`config.mk`:
```
export PLATFORM = asap7
export DESIGN_NAME = phase_speed_est
export DESIGN_NICKNAME = d
export VERILOG_FILES = /design/src/rtl/phase_speed_est.sv
export SDC_FILE = /design/constraint.sdc
export NUM_CORES = 1
export LEC_CHECK = 0
export ABC_AREA = 1
export BUFFER_PORTS_ARGS = -buffer_cell BUFx2_ASAP7_75t_R
export CAP_MARGIN = 40
export CELL_PAD_IN_SITES_DETAIL_PLACEMENT = 1
export CELL_PAD_IN_SITES_GLOBAL_PLACEMENT = 1
export CORE_ASPECT_RATIO = 0.6
export CORE_MARGIN = 1.5
export CORE_UTILIZATION = 40
export CORNER = TC
export CTS_CLUSTER_SIZE = 12
export DETAILED_ROUTE_END_ITERATION = 7
export PLACE_DENSITY_LB_ADDON = 0.1
export SYNTH_ARGS = -nofsm -noshare
export SYNTH_HDL_FRONTEND = slang
export SYNTH_SLANG_ARGS = --single-unit
```
`constraint.sdc`:
```
# times in ps, capacitances in fF
create_clock -name clock_i -period 2720 [get_ports clock_i]
set_input_delay 544 -clock clock_i [delete_from_list [all_inputs] [get_ports clock_i]]
set_output_delay 544 -clock clock_i [all_outputs]
set_load 1 [all_outputs]
```
`src/rtl/phase_speed_est.sv`:
```
`default_nettype none
// ============================================================================
//  Module      : phase_speed_est
//  Description : Phase-to-speed estimator. Signed phase samples are summed
//                over a programmable power-of-two window; the window mean is
//                multiplied by a runtime unsigned scale factor, rescaled to
//                the speed fixed-point format and saturated.
//
//  Ports
//    clock_i    : system clock, all logic on the rising edge
//    reset_i    : synchronous active-high reset
//    sample_i   : qualifies phase_i, one sample accepted per cycle when high
//    meanlen_i  : requested log2 window length (clamped to MAXLEN)
//    scale_i    : unsigned scale, UQ(SCALE_W-SCALE_FRAC).SCALE_FRAC
//    phase_i    : signed phase sample, PHASE_FRAC fractional bits
//    speed_o    : saturated signed speed, SPEED_FRAC fractional bits, held
//    valid_o    : one-cycle strobe when speed_o updates
//    sat_o      : speed_o was clamped; updates together with valid_o
//
//  Latency     : last sample of a window at edge k -> speed_o/valid_o at k+3
//  Revision    : 1.0  initial release
// ============================================================================
module phase_speed_est #(
    parameter int PHASE_W    = 19,
    parameter int PHASE_FRAC = 10,
    parameter int SPEED_W    = 16,
    parameter int SPEED_FRAC = 10,
    parameter int SCALE_W    = 16,
    parameter int SCALE_FRAC = 12,
    parameter int MAXLEN     = 10
) (
    input  logic                      clock_i,
    input  logic                      reset_i,
    input  logic                      sample_i,
    input  logic [3:0]                meanlen_i,
    input  logic [SCALE_W-1:0]        scale_i,
    input  logic signed [PHASE_W-1:0] phase_i,
    output logic signed [SPEED_W-1:0] speed_o,
    output logic                      valid_o,
    output logic                      sat_o
);

    // ------------------------------------------------------------------------
    // Derived sizes
    // ------------------------------------------------------------------------
    // Accumulator holds up to 2^MAXLEN full-scale samples without overflow.
    localparam int c_ACC_W  = PHASE_W + MAXLEN;
    localparam int c_CNT_W  = (MAXLEN > 0) ? MAXLEN : 1;
    // Mean times {0,scale}: the extra bit keeps scale positive in a signed
    // multiply.
    localparam int c_PROD_W = PHASE_W + SCALE_W + 1;
    // Product carries PHASE_FRAC+SCALE_FRAC fraction bits; drop down to
    // SPEED_FRAC.
    localparam int c_SHIFT  = PHASE_FRAC + SCALE_FRAC - SPEED_FRAC;

    localparam logic [3:0]                c_MAXLEN_L  = 4'(MAXLEN);
    localparam logic signed [SPEED_W-1:0] c_SPEED_MAX = {1'b0, {(SPEED_W-1){1'b1}}};
    localparam logic signed [SPEED_W-1:0] c_SPEED_MIN = {1'b1, {(SPEED_W-1){1'b0}}};

    // ------------------------------------------------------------------------
    // Window accumulation state
    // ------------------------------------------------------------------------
    logic [3:0]                len_q, len_d;
    logic signed [c_ACC_W-1:0] sum_q, sum_d;
    logic [c_CNT_W-1:0]        cnt_q, cnt_d;

    // Completed-window total handed to the averaging stage
    logic                      tot_vld_q, tot_vld_d;
    logic signed [c_ACC_W-1:0] tot_q, tot_d;
    logic [3:0]                tot_len_q, tot_len_d;

    // Stage 1: window mean
    logic                      avg_vld_q, avg_vld_d;
    logic signed [PHASE_W-1:0] avg_q, avg_d;

    // Stage 2: scaled mean
    logic                       prod_vld_q, prod_vld_d;
    logic signed [c_PROD_W-1:0] prod_q, prod_d;

    // Stage 3: saturated output
    logic signed [SPEED_W-1:0] speed_q, speed_d;
    logic                      sat_q, sat_d;
    logic                      valid_q, valid_d;

    // ------------------------------------------------------------------------
    // Combinational helpers
    // ------------------------------------------------------------------------
    logic [3:0]                 w_len_clamped;
    logic                       w_restart;
    logic signed [c_ACC_W-1:0]  w_sum_base;
    logic [c_CNT_W-1:0]         w_cnt_base;
    logic [c_CNT_W-1:0]         w_last_cnt;
    logic                       w_last;
    logic signed [c_ACC_W-1:0]  w_phase_ext;
    logic signed [c_ACC_W-1:0]  w_total;
    logic signed [c_PROD_W-1:0] w_avg_ext;
    logic signed [c_PROD_W-1:0] w_scale_ext;
    logic signed [c_PROD_W-1:0] w_res;
    logic [c_PROD_W-SPEED_W:0]  w_res_hi;
    logic                       w_in_range;

    // Effective window length and restart detection. A changed length throws
    // away the partial window; the base values below already reflect that,
    // so a sample arriving in the same cycle lands as sample 1 of the new
    // window (and completes it immediately when the new length is 0).
    always_comb begin
        w_len_clamped = (meanlen_i > c_MAXLEN_L) ? c_MAXLEN_L : meanlen_i;
        w_restart     = (w_len_clamped != len_q);
        w_sum_base    = w_restart ? '0 : sum_q;
        w_cnt_base    = w_restart ? '0 : cnt_q;
    end

    // N-1 for the effective window: the low L bits set.
    always_comb begin
        w_last_cnt = '0;
        for (int i = 0; i < c_CNT_W; i++) begin
            w_last_cnt[i] = (i < int'(w_len_clamped));
        end
    end

    always_comb begin
        w_phase_ext = c_ACC_W'(phase_i);
        w_total     = w_sum_base + w_phase_ext;
        w_last      = (w_cnt_base == w_last_cnt);
    end

    // ------------------------------------------------------------------------
    // Accumulator next state
    // ------------------------------------------------------------------------
    always_comb begin
        len_d     = w_len_clamped;
        sum_d     = w_sum_base;
        cnt_d     = w_cnt_base;
        tot_vld_d = 1'b0;
        tot_d     = tot_q;
        tot_len_d = tot_len_q;
        if (sample_i) begin
            if (w_last) begin
                // Window complete: forward the total including this sample
                // and start the next window empty, so back-to-back windows
                // lose nothing.
                sum_d     = '0;
                cnt_d     = '0;
                tot_vld_d = 1'b1;
                tot_d     = w_total;
                tot_len_d = w_len_clamped;
            end else begin
                sum_d = w_total;
                cnt_d = w_cnt_base + c_CNT_W'(1);
            end
        end
    end

    // ------------------------------------------------------------------------
    // Stage 1: mean = total >>> L. The window length travels with the total
    // so a length change right after completion cannot corrupt it. The sum of
    // 2^L PHASE_W-bit samples divided by 2^L always fits PHASE_W bits.
    // ------------------------------------------------------------------------
    always_comb begin
        avg_vld_d = tot_vld_q;
        avg_d     = avg_q;
        if (tot_vld_q) begin
            avg_d = PHASE_W'(tot_q >>> tot_len_q);
        end
    end

    // ------------------------------------------------------------------------
    // Stage 2: scale multiply. scale_i is taken in this cycle, not latched
    // with the window.
    // ------------------------------------------------------------------------
    always_comb begin
        w_avg_ext   = c_PROD_W'(avg_q);
        w_scale_ext = c_PROD_W'({1'b0, scale_i});
        prod_vld_d  = avg_vld_q;
        prod_d      = prod_q;
        if (avg_vld_q) begin
            prod_d = w_avg_ext * w_scale_ext;
        end
    end

    // ------------------------------------------------------------------------
    // Stage 3: rescale and saturate. The shifted result fits SPEED_W signed
    // exactly when every bit from the SPEED_W-1 sign position upward agrees.
    // ------------------------------------------------------------------------
    always_comb begin
        w_res      = prod_q >>> c_SHIFT;
        w_res_hi   = w_res[c_PROD_W-1:SPEED_W-1];
        w_in_range = (&w_res_hi) | ~(|w_res_hi);
        valid_d    = prod_vld_q;
        speed_d    = speed_q;
        sat_d      = sat_q;
        if (prod_vld_q) begin
            if (w_in_range) begin
                speed_d = w_res[SPEED_W-1:0];
                sat_d   = 1'b0;
            end else begin
                speed_d = w_res[c_PROD_W-1] ? c_SPEED_MIN : c_SPEED_MAX;
                sat_d   = 1'b1;
            end
        end
    end

    // ------------------------------------------------------------------------
    // Registers
    // ------------------------------------------------------------------------
    always_ff @(posedge clock_i) begin
        if (reset_i) begin
            len_q      <= '0;
            sum_q      <= '0;
            cnt_q      <= '0;
            tot_vld_q  <= 1'b0;
            tot_q      <= '0;
            tot_len_q  <= '0;
            avg_vld_q  <= 1'b0;
            avg_q      <= '0;
            prod_vld_q <= 1'b0;
            prod_q     <= '0;
            speed_q    <= '0;
            sat_q      <= 1'b0;
            valid_q    <= 1'b0;
        end else begin
            len_q      <= len_d;
            sum_q      <= sum_d;
            cnt_q      <= cnt_d;
            tot_vld_q  <= tot_vld_d;
            tot_q      <= tot_d;
            tot_len_q  <= tot_len_d;
            avg_vld_q  <= avg_vld_d;
            avg_q      <= avg_d;
            prod_vld_q <= prod_vld_d;
            prod_q     <= prod_d;
            speed_q    <= speed_d;
            sat_q      <= sat_d;
            valid_q    <= valid_d;
        end
    end

    assign speed_o = speed_q;
    assign sat_o   = sat_q;
    assign valid_o = valid_q;

endmodule
`default_nettype wire

```
`asap7_excerpts/config.mk`:
```
# Excerpt of asap7/config.mk
# A value set with ?= is a default, which the design's own settings replace.
export DONT_USE_CELLS          = *x1p*_ASAP7* *xp*_ASAP7*
export DONT_USE_CELLS          += SDF* ICG*
export IO_PLACER_H             ?= M4
export IO_PLACER_V             ?= M5
export PLACE_DENSITY ?= 0.60
export MIN_ROUTING_LAYER       ?= M2
export MIN_CLK_ROUTING_LAYER   ?= M4
export MAX_ROUTING_LAYER       ?= M7
```
`asap7_excerpts/tech.lef`:
```
# Excerpt of asap7/lef/asap7_tech_1x_201209.lef
LAYER M1
  TYPE ROUTING ;
  DIRECTION VERTICAL ;
  PITCH 0.036 ;
  WIDTH 0.018 ;
END M1
LAYER M2
  TYPE ROUTING ;
  DIRECTION HORIZONTAL ;
  WIDTH 0.018 ;
  PITCH 0.045 0.036 ;
END M2
LAYER M3
  TYPE ROUTING ;
  DIRECTION VERTICAL ;
  PITCH 0.036 ;
  WIDTH 0.018 ;
END M3
LAYER M4
  TYPE ROUTING ;
  DIRECTION HORIZONTAL ;
  PITCH 0.048 ;
  WIDTH 0.024 ;
END M4
LAYER M5
  TYPE ROUTING ;
  DIRECTION VERTICAL ;
  PITCH 0.048 ;
  WIDTH 0.024 ;
END M5
LAYER M6
  TYPE ROUTING ;
  DIRECTION HORIZONTAL ;
  PITCH 0.064 ;
  WIDTH 0.032 ;
END M6
LAYER M7
  TYPE ROUTING ;
  DIRECTION VERTICAL ;
  PITCH 0.064 ;
  WIDTH 0.032 ;
  TYPE ROUTING ;
  DIRECTION VERTICAL ;
END M7
# Excerpt of asap7/lef/asap7sc7p5t_28_R_1x_220121a.lef
SITE asap7sc7p5t
  CLASS CORE ;
  SIZE 0.054 BY 0.270 ;
END asap7sc7p5t
```
`asap7_excerpts/setRC.tcl`:
```
# Excerpt of asap7/setRC.tcl
# Resistance in kohm and capacitance in fF, per um of wire. Final timing uses extracted values instead.
set_layer_rc -layer M2 -resistance 4.62311E-02 -capacitance 1.84542E-01
set_layer_rc -layer M3 -resistance 3.63251E-02 -capacitance 1.53955E-01
set_layer_rc -layer M4 -resistance 2.03083E-02 -capacitance 1.89434E-01
set_layer_rc -layer M5 -resistance 1.93005E-02 -capacitance 1.71593E-01
set_layer_rc -layer M6 -resistance 1.18619E-02 -capacitance 1.76146E-01
set_layer_rc -layer M7 -resistance 1.25311E-02 -capacitance 1.47030E-01
set_wire_rc -signal -resistance 3.23151E-02 -capacitance 1.73323E-01
set_wire_rc -clock -resistance 5.13971E-02 -capacitance 1.44549E-01
```
`asap7_excerpts/cells.lib`:
```
/* An excerpt, not the whole library; the values are those that the flow read. It holds, for a
   selection of cell families, the type with the most instances after synthesis of run 1. It also
   covers part of the worst setup path after synthesis of run 1. Delay tables are given for some
   arcs of that path, cut to the rows and columns near its slews and loads. Where several tables fit
   an arc's edges, the slowest sets its delay; tables that set no delay on this path are left out.
   The other tables are samples, cut to their first index points. Units and nominal conditions, the
   same in each file, are given once. Everything else is left out. */
/* asap7/lib/NLDM/asap7sc7p5t_AO_RVT_TT_nldm_211120.lib.gz */
library (asap7sc7p5t_AO_RVT_TT_nldm_211120) {
  delay_model : table_lookup;
  capacitive_load_unit (1,ff);
  leakage_power_unit : "1pW";
  time_unit : "1ps";
  voltage_unit : "1V";
  nom_temperature : 25;
  nom_voltage : 0.7;
  operating_conditions (PVT_0P7V_25C) {
    process : 1;
    temperature : 25;
    voltage : 0.7;
  }
  cell (AO21x1_ASAP7_75t_R) {
    area : 0.08748;
    leakage_power () {
      value : 121.333;
    }
    pin (Y) {
      direction : output;
      function : "(A1 * A2) + (B)";
    }
    pin (A1) {
      direction : input;
      capacitance : 0.556025;
    }
    pin (A2) {
      direction : input;
      capacitance : 0.57002;
    }
    pin (B) {
      direction : input;
      capacitance : 0.570737;
    }
  }
}
/* asap7/lib/NLDM/asap7sc7p5t_INVBUF_RVT_TT_nldm_220122.lib.gz */
library (asap7sc7p5t_INVBUF_RVT_TT_nldm_211120) {
  cell (INVx1_ASAP7_75t_R) {
    area : 0.04374;
    leakage_power () {
      value : 51.1588;
    }
    pin (Y) {
      direction : output;
      function : "!A";
    }
    pin (A) {
      direction : input;
      capacitance : 0.619928;
    }
  }
}
/* asap7/lib/NLDM/asap7sc7p5t_SIMPLE_RVT_TT_nldm_211120.lib.gz */
library (asap7sc7p5t_SIMPLE_RVT_TT_nldm_211120) {
  lu_table_template (delay_template_7x7_x1) {
    variable_1 : input_net_transition;
    variable_2 : total_output_net_capacitance;
  }
  power_lut_template (power_template_7x7_x1) {
    variable_1 : input_transition_time;
    variable_2 : total_output_net_capacitance;
  }
  cell (AND2x2_ASAP7_75t_R) {
    area : 0.08748;
    pin (Y) {
      direction : output;
      function : "(A * B)";
      timing () {
        related_pin : "A";
        timing_sense : positive_unate;
        timing_type : combinational;
        cell_fall (delay_template_7x7_x1) {
          index_1 ("20, 40");
          index_2 ("1.44, 2.88");
          values ( \
            "25.4196, 28.5315", \
            "32.0602, 35.2617" \
          );
        }
      }
    }
    pin (A) {
      direction : input;
      capacitance : 0.483326;
    }
    pin (B) {
      direction : input;
      capacitance : 0.526322;
    }
  }
  cell (FAx1_ASAP7_75t_R) {
    area : 0.20412;
    leakage_power () {
      value : 212.189;
    }
    pin (CON) {
      direction : output;
      function : "(!A * !B) + (!A * !CI) + (!B * !CI)";
      internal_power () {
        related_pin : "CI";
        when : "(!A * B)";
        rise_power (power_template_7x7_x1) {
          index_1 ("5, 10");
          index_2 ("0.72, 1.44");
          values ( \
            "0.210659, 0.211477", \
            "0.209169, 0.209889" \
          );
        }
      }
    }
    pin (SN) {
      direction : output;
      function : "(A * B * !CI) + (A * !B * CI) + (!A * B * CI) + (!A * !B * !CI)";
      timing () {
        related_pin : "CON";
        timing_sense : negative_unate;
        timing_type : combinational_fall;
        when : "(A * B * !CI)";
        cell_fall (delay_template_7x7_x1) {
          index_1 ("40, 80, 160");
          index_2 ("0.72, 1.44");
          values ( \
            "18.2866, 23.1746", \
            "23.8213, 30.5483", \
            "30.8099, 39.9598" \
          );
        }
      }
    }
    pin (A) {
      direction : input;
      capacitance : 1.82696;
    }
    pin (B) {
      direction : input;
      capacitance : 1.99671;
    }
    pin (CI) {
      direction : input;
      capacitance : 1.49446;
    }
  }
  cell (NOR2x1_ASAP7_75t_R) {
    area : 0.08748;
    leakage_power () {
      value : 82.0628;
    }
    pin (Y) {
      direction : output;
      function : "(!A * !B)";
      timing () {
        related_pin : "B";
        timing_sense : negative_unate;
        timing_type : combinational;
        cell_fall (delay_template_7x7_x1) {
          index_1 ("20, 40, 80, 160");
          index_2 ("1.44, 2.88, 5.76, 11.52");
          values ( \
            "14.8341, 19.867, 29.299, 48.0189", \
            "19.5744, 26.2043, 36.3938, 55.0684", \
            "25.9605, 35.1044, 48.7026, 69.7167", \
            "34.8514, 47.2917, 66.0905, 94.0984" \
          );
        }
      }
    }
    pin (A) {
      direction : input;
      capacitance : 1.00136;
    }
    pin (B) {
      direction : input;
      capacitance : 1.01718;
    }
  }
  cell (XOR2x2_ASAP7_75t_R) {
    area : 0.16038;
    leakage_power () {
      value : 239.295;
    }
    pin (Y) {
      direction : output;
      function : "(A * !B) + (!A * B)";
      timing () {
        related_pin : "B";
        timing_sense : negative_unate;
        timing_type : combinational;
        when : "A";
        cell_rise (delay_template_7x7_x1) {
          index_1 ("40, 80, 160");
          index_2 ("2.88, 5.76");
          values ( \
            "47.4716, 53.9766", \
            "55.7896, 62.2897", \
            "67.7605, 74.2719" \
          );
        }
      }
    }
    pin (A) {
      direction : input;
      capacitance : 0.920837;
    }
    pin (B) {
      direction : input;
      capacitance : 0.972031;
    }
  }
}
```
The excerpt's cells in the synthesized netlist of run 1
- instances and area (cell ; number ; area of all instances (um^2)):
    INVx1 ; 719 ; 31.449
    NOR2x1 ; 410 ; 35.867
    FAx1 ; 279 ; 56.949
    AO21x1 ; 216 ; 18.896
    XOR2x2 ; 162 ; 25.982
    AND2x2 ; 137 ; 11.985
    types not in the excerpt (38) ; 854 ; 118.608
    total ; 2777 ; 299.736

Worst setup path after synthesis of run 1, arc by arc
Ideal clock, no wire load.
- kind: input to register
- input arrival: 544.0 ps
- arcs (cell ; arc ; transitions ; input slew (ps) ; fanout ; load capacitance (fF) ; arc delay (ps)):
    INVx1 ; A->Y ; fall->rise ; 0.0 ; 8 ; 7.21 ; 30.9
    NOR2x1 ; B->Y ; rise->fall ; 65.0 ; 4 ; 3.53 ; 34.5
    AND2x2 ; A->Y ; fall->fall ; 38.3 ; 2 ; 1.19 ; 30.9
    INVx1 ; A->Y ; fall->rise ; 10.0 ; 1 ; 0.59 ; 8.2
    AND3x1 ; A->Y ; rise->rise ; 8.7 ; 1 ; 0.53 ; 21.9
    BUFx2 ; A->Y ; rise->rise ; 11.6 ; 10 ; 7.37 ; 32.1
    XNOR2x2 ; B->Y ; rise->fall ; 35.9 ; 8 ; 13.92 ; 65.2
    INVx1 ; A->Y ; fall->rise ; 52.6 ; 1 ; 2.00 ; 26.3
    FAx1 ; B->SN ; rise->fall ; 30.6 ; 3 ; 3.08 ; 89.0
    INVx1 ; A->Y ; fall->rise ; 66.7 ; 1 ; 1.49 ; 26.0
    FAx1 ; CI->SN ; rise->fall ; 30.1 ; 1 ; 1.83 ; 65.2
    FAx1 ; A->CON ; fall->rise ; 46.0 ; 1 ; 2.00 ; 40.9
    FAx1 ; CON->SN ; rise->fall ; 58.0 ; 1 ; 0.62 ; 20.0
    INVx1 ; A->Y ; fall->rise ; 32.1 ; 1 ; 1.82 ; 20.4
    FAx1 ; A->SN ; rise->fall ; 24.1 ; 2 ; 1.98 ; 67.0
    XOR2x2 ; B->Y ; fall->rise ; 48.2 ; 5 ; 3.24 ; 50.0
    AND2x2 ; A->Y ; rise->rise ; 21.3 ; 2 ; 0.95 ; 22.2
    AND2x2 ; A->Y ; rise->rise ; 9.9 ; 2 ; 1.00 ; 19.7
    AO221x1 ; B1->Y ; rise->rise ; 10.0 ; 1 ; 1.13 ; 26.6
    AOI21x1 ; B->Y ; rise->fall ; 17.0 ; 1 ; 1.25 ; 11.8
    OAI21x1 ; B->Y ; fall->rise ; 15.4 ; 1 ; 0.94 ; 9.5
    XNOR2x2 ; B->Y ; rise->fall ; 18.3 ; 1 ; 0.96 ; 36.6
    AOI21x1 ; A2->Y ; fall->rise ; 10.4 ; 1 ; 0.56 ; 11.1
- data arrival time: 1310.2 ps
- required time: 2698.7 ps
- path slack: 1388.5 ps

==> results of run 1 <==
-- path summary, 6_finish.rpt --
| kind | start | to | slack, ps | depth (start not counted) |
|---|---|---|---|---|
| max | scale_i[2] | prod_q[34]$_SDFFE_PP0P_ | 1269 | 22 |
| min | prod_vld_q$_SDFF_PP0_ | valid_o$_SDFF_PP0_ | 53 | 1 |
| max reg2reg | avg_q[18]$_SDFFE_PP0P_ | prod_q[34]$_SDFFE_PP0P_ | 1739 | 20 |
| min reg2reg | prod_vld_q$_SDFF_PP0_ | valid_o$_SDFF_PP0_ | 53 | 1 |
-- layer usage --
| layer | routed length (um) | vias up |
|---|---|---|
| M7 | 0 | - |
| M6 | 34 | 0 |
| M5 | 81 | 6 |
| M4 | 1050 | 92 |
| M3 | 3000 | 1215 |
| M2 | 3890 | 12500 |
| M1 | - | 7648 |
-- stage by stage --
stage	instances	cell area, um2
global route	2968	310
CTS	2968	310
detailed placement	2936	302
global placement	2935	302
finish	2968	310
floorplan	2777	300
-- registers in the layout, summed over array words and instances, names as in the netlist --
name and cells:
cnt_q 10, avg_q 19, valid_o 1, prod_vld_q 1, speed_o 16, avg_vld_d 1, sum_q 29, prod_q 24
tot_len_q 4, sat_o 1, tot_q 29, len_q 4, avg_vld_q 1
-- kinds of logic (layout without fill, tap and decap cells) --
family	after synthesis	count (layout)
AOI/OAI and AO/OA	520	520
buffers and inverters	836	831
adders and majority gates	289	289
xor gates and xnor gates	200	200
DFF	140	140
and+or+nand+nor	792	792
-- placed cells by master, fill, tap and decap left out, drive strengths merged --
cell type,count
NAND2,139
OA21,64
OR4,3
AOI211,5
NOR3,7
DFFHQN,140
AND3,34
AO32,20
AO22,38
AND5,1
OR3,24
OAI22,8
NOR2,421
XNOR2,31
BUF,92
AOI22,1
NAND3,9
AND2,142
OA211,23
AO221,5
CKINVDC,1
AO21,217
AND4,4
OAI21,59
INV,738
FA,279
MAJ,10
OR2,8
AOI21,80
XOR2,169
-- power breakdown --
group	internal, W	switching, W
combinational	0.00000701	0.0000147
sequential	0.0000622	0.000000481
clock	0.0000509	0.0000316
-- cells in the mapped netlist --
library cell and n:
OR3x2 3, INVx1 719, BUFx2 93, NOR2x2 11, XOR2x1 7, AND2x4 5
AND3x1 33, INVx4 1, BUFx12f 3, NOR3x2 1, BUFx6f 4, AOI22x1 1
OR4x1 3, NAND2x1 121, OR2x2 8, AND3x2 1, XNOR2x2 29, OAI21x1 59
BUFx3 7, AO32x1 20, OA21x2 64, OR3x1 21, AO22x2 14, NAND3x1 9
AND2x2 137, AND4x1 4, NOR3x1 6, XNOR2x1 2, INVx2 9, MAJx2 10
OA211x2 23, DFFHQNx1 140, AO221x1 5, NAND2x2 18, XOR2x2 162, AO22x1 24
OAI22x1 8, AOI21x1 80, AO21x2 1, FAx1 279, AOI211x1 5, AO21x1 216
AND5x1 1, NOR2x1 410
-- cell type report --
class                           count  area [um2]
Inverter                          729        32.1
Clock buffer                       22        6.30
Tap cell                          196        5.72
Fill cell                        5009         434
Sequential cell                   140        40.8
Clock inverter                     10        1.15
Multi-Input combinational cell   1801         218
Timing Repair Buffer               70        5.50
==> results.md, run 1 <==
- Status: finished, final reports clean
- Total power: 0.000167 W
- Area share of xor/xnor cells in the synthesized design: 0.107
- Crit path launch type: primary input
- Gate count after technology mapping: 2777
- Slew Viols, Final: 0
- Number of global-route vias before repair: 20100
- First-pass GRT wire length: 12.1 mm
- Final Cycle Share: 0.533
- DRC viols: 0
- CTS tree: built
- Avg Vias per Cell: 7.23
- Longest Clk Path Bufs: 2
- Starting Density: 0.403
- Initial detailed-routing violation count: 458
- Fmax achieved: 689 MHz
- Hold WC Path Type: flip-flop to flip-flop
- Worst slew margin: 0.317
- Worst-Margin Slew: 219 ps
- Cts-stage hold buffer count: 0
- Core area: 744 um2
- Post-synthesis compound-gate area fraction: 0.183
- Routed wire length: 8.05 mm
- Worst Setup Slack, final: 1269 ps
- Hold slack: 52.7 ps
- WL/cell: 2.71 um
- Worst setup EP type: flip-flop
- CTS clk-pin slew, worst paths: 13 ps
- Drt pass-1 iters: 5
- Post-Route Setup TNS: 0 ps
- Synth top area share: 0.190
- WP data required: 2779 ps
- Synthesized flop and latch total: 140
- Hpwl dp: 6.87 mm
- Total Nets Final: 3080
- Worst IR Drop VDD: 457 uV
- Post-Synthesis Cell Area: 300 um2
- Antenna diodes: 0
- H-tree depth: 4
- Adder-Cell Fraction of Synth Area: 0.194
- Mapped Nets: 3098
- Register area share after synthesis: 0.136
- RSZ-0062 raised after global routing: no
- Antenna Nets Post-Route: 0
- Simple-gate share of the synthesized area: 0.243
- Share of layout cells above drive strength 1: 0.217
- WS Path Type: primary input to flip-flop
- GPL Wtd Cong: 0.615
- Cell taking the most area after synthesis: FAx1
- Post-CTS sizing: 0
- Endpoints failing setup: 0
- Layout area overhead: 3.31%
- Area contributors post-synth: FAx1, DFFHQNx1, NOR2x1
- Worst clock skew: 9.82 ps
- IO Port Bufs: 59
- Pleak: 318 nW
- Final hold vios: 0
- Site Rows: 78
- Grt total ovfl: 0
- Main combinational cell family by area after synthesis: simple AND/OR/NAND/NOR gates
- Power per cell area: 540 nW/um2
- Root Buffer: BUFx8
- Arrival time worst endpoint: 1510 ps
- Post-CTS setup buffers: 0
- Die W: 38.3 um
- Top cell family by delay on the critical path: adder cells
- Worst-path fanout max: 17
- M4 usage: 0.0528
- TritonCTS buffer count: 17
- Pre-CTS WS: 1196 ps
- Crit path time final: 1451 ps
- Top Usage Layer GRT: M2
- Fin util: 0.416
- CP max-delay cell: FAx1
- M2 usage: 0.298
- Maximum number of pins on one net before global-route repair: 58
- M3 Usage GRT: 0.158
- Clock Latency Late Sink: 84 ps
- YS warnings: 1
- Routed vias: 21500
- Tot GR Track Use: 0.105
- CP Buf/Inv Count: 6
- CP Cell Sequence: BUFx2 -> INVx1 -> NOR2x1 -> AND2x2 -> INVx1 -> AND3x1 -> XNOR2x2 -> INVx1 -> FAx1 -> INVx1 -> FAx1 -> FAx1 -> INVx1 -> FAx1 -> XOR2x2 -> AND2x2 -> AND2x2 -> AO221x1 -> AOI21x1 -> OAI21x1 -> XNOR2x2 -> AOI21x1
- Synth unique cells: 44
- Die Y: 24.2 um
- Clk sinks: 140
- Average size of a mapped cell: 0.108 um2
- Slowest stage delay, CP: 95 ps
- Die area: 928 um2
- Most used cell, CP: INVx1
- Io pins: 60
- Max cap viols: 0
Note: power is estimated with default switching activity, not from simulation.
==> run 2, diff against run 1 <==
==> constraint.sdc (replaced) <==
# times in ps, capacitances in fF
create_clock -name clock_i -period 1350 [get_ports clock_i]
set_input_delay 270 -clock clock_i [delete_from_list [all_inputs] [get_ports clock_i]]
set_output_delay 270 -clock clock_i [all_outputs]
set_load 1 [all_outputs]
==> results.md, run 2 (same netlist as run 1, synthesis figures left out) <==
- Post-Route Setup TNS: 0 ps
- Hold WC Path Type: flip-flop to flip-flop
- Worst-Margin Slew: 227 ps
- TritonCTS buffer count: 17
- Final Cycle Share: 0.828
- Cts-stage hold buffer count: 0
- Post-CTS setup buffers: 0
- Io pins: 60
- Maximum number of pins on one net before global-route repair: 58
- Layout area overhead: 3.79%
- Worst-path fanout max: 17
- Post-CTS sizing: 0
- Worst setup EP type: flip-flop
- WL/cell: 2.81 um
- Die W: 38.3 um
- Power per cell area: 1090 nW/um2
- Die area: 928 um2
- RSZ-0062 raised after global routing: no
- Initial detailed-routing violation count: 464
- Crit path launch type: primary input
- Slew Viols, Final: 0
- Routed wire length: 8.36 mm
- Drt pass-1 iters: 5
- Endpoints failing setup: 0
- Number of global-route vias before repair: 20200
- Antenna diodes: 0
- Clock Latency Late Sink: 89 ps
- H-tree depth: 4
- IO Port Bufs: 59
- Share of layout cells above drive strength 1: 0.219
- Hold slack: 54.0 ps
- Root Buffer: BUFx8
- WS Path Type: primary input to flip-flop
- Regs by FF count: sum_q: 29 flops, tot_q: 29 flops, prod_q: 24 flops
- Site Rows: 78
- Longest Clk Path Bufs: 2
- Arrival time worst endpoint: 1182 ps
- Core area: 744 um2
- Fmax achieved: 894 MHz
- Final hold vios: 0
- Crit path time final: 1118 ps
- Worst slew margin: 0.290
- Worst IR Drop VDD: 1050 uV
- Pleak: 319 nW
- Most frequent cells in the layout: INVx1, NOR2x1, FAx1
- Hpwl dp: 7.06 mm
- Antenna Nets Post-Route: 0
- First-pass GRT wire length: 12.4 mm
- Worst clock skew: 14.8 ps
- Die Y: 24.2 um
- Fillcell total: 5021
- Routed vias: 21800
- Total Nets Final: 3086
- Grt total ovfl: 0
- CTS clk-pin slew, worst paths: 15 ps
- GPL Wtd Cong: 0.624
- Max cap viols: 0
- Tot GR Track Use: 0.109
- Avg Vias per Cell: 7.31
- Clk sinks: 140
- Starting Density: 0.403
- Status: finished, final reports clean
- Commonest non-fill, non-tap cell in the layout: INVx1
- DRC viols: 0
- WP data required: 1414 ps
- CTS tree: built
[run 2: area by class of cell]
| cell class | count | area (um2) | share of cell area |
|---|---|---|---|
| sequential | 140 | 40.8 | 0.131 |
| clock buffer | 19 | 5.95 | 0.0191 |
| inverter | 729 | 32.1 | 0.103 |
| clock inverter | 13 | 2.30 | 0.00740 |
| tap | 196 | 5.72 | 0.0184 |
| timing repair buffer | 76 | 6.14 | 0.0197 |
| multi-input combinational | 1801 | 218 | 0.701 |
[run 2: path summary, 6_finish.rpt]
| path | slack [ps] | to | start | cells past startpoint |
|---|---|---|---|---|
| hold / removal | 54 | valid_o$_SDFF_PP0_ | prod_vld_q$_SDFF_PP0_ | 1 |
| hold reg to reg | 54 | valid_o$_SDFF_PP0_ | prod_vld_q$_SDFF_PP0_ | 1 |
| setup reg to reg | 337 | prod_q[34]$_SDFFE_PP0P_ | avg_q[18]$_SDFFE_PP0P_ | 20 |
| setup / recovery | 232 | prod_q[34]$_SDFFE_PP0P_ | scale_i[5] | 21 |
[run 2: where the power goes]
part / switching, W / internal [W]
logic: 0.0000298 / 0.0000146
registers: 0.000000987 / 0.000125
clock network: 0.0000688 / 0.000101
total: 0.0000996 / 0.000241
[run 2: critical path: stages]
cell     delay (ps)
BUFx2            26
INVx1            88
NOR2x1           56
INVx1            31
AO21x1           28
XNOR2x2          62
INVx1            30
FAx1            100
INVx1            33
FAx1             74
FAx1             74
INVx1            26
FAx1             75
XOR2x2           57
AND2x2           24
AND2x2           20
AO221x1          27
AOI21x1          12
OAI21x1          11
XNOR2x2          38
AOI21x1          11
[run 2: per-stage QoR]
step           std cells  cell area [um2]  total power [W]   util  setup WS (ps)
6_report            2974              311         0.000341  0.418            232
5_1_grt             2974              311         0.000349  0.418            186
4_1_cts             2974              311         0.000342  0.418            235
3_5_place_dp        2942              303         0.000174  0.407            144
3_3_place_gp        2941              302         0.000173  0.407            172
2_1_floorplan       2777              300         0.000167      -            292
[run 2: metal layers]
metal  vias up  GRT usage  wire, um
M7           -          0         0
M6           0    0.00208        18
M5           4     0.0102        78
M4          97     0.0576      1170
M3        1324      0.165      3130
M2       12700      0.305      3960
M1        7665          -         -
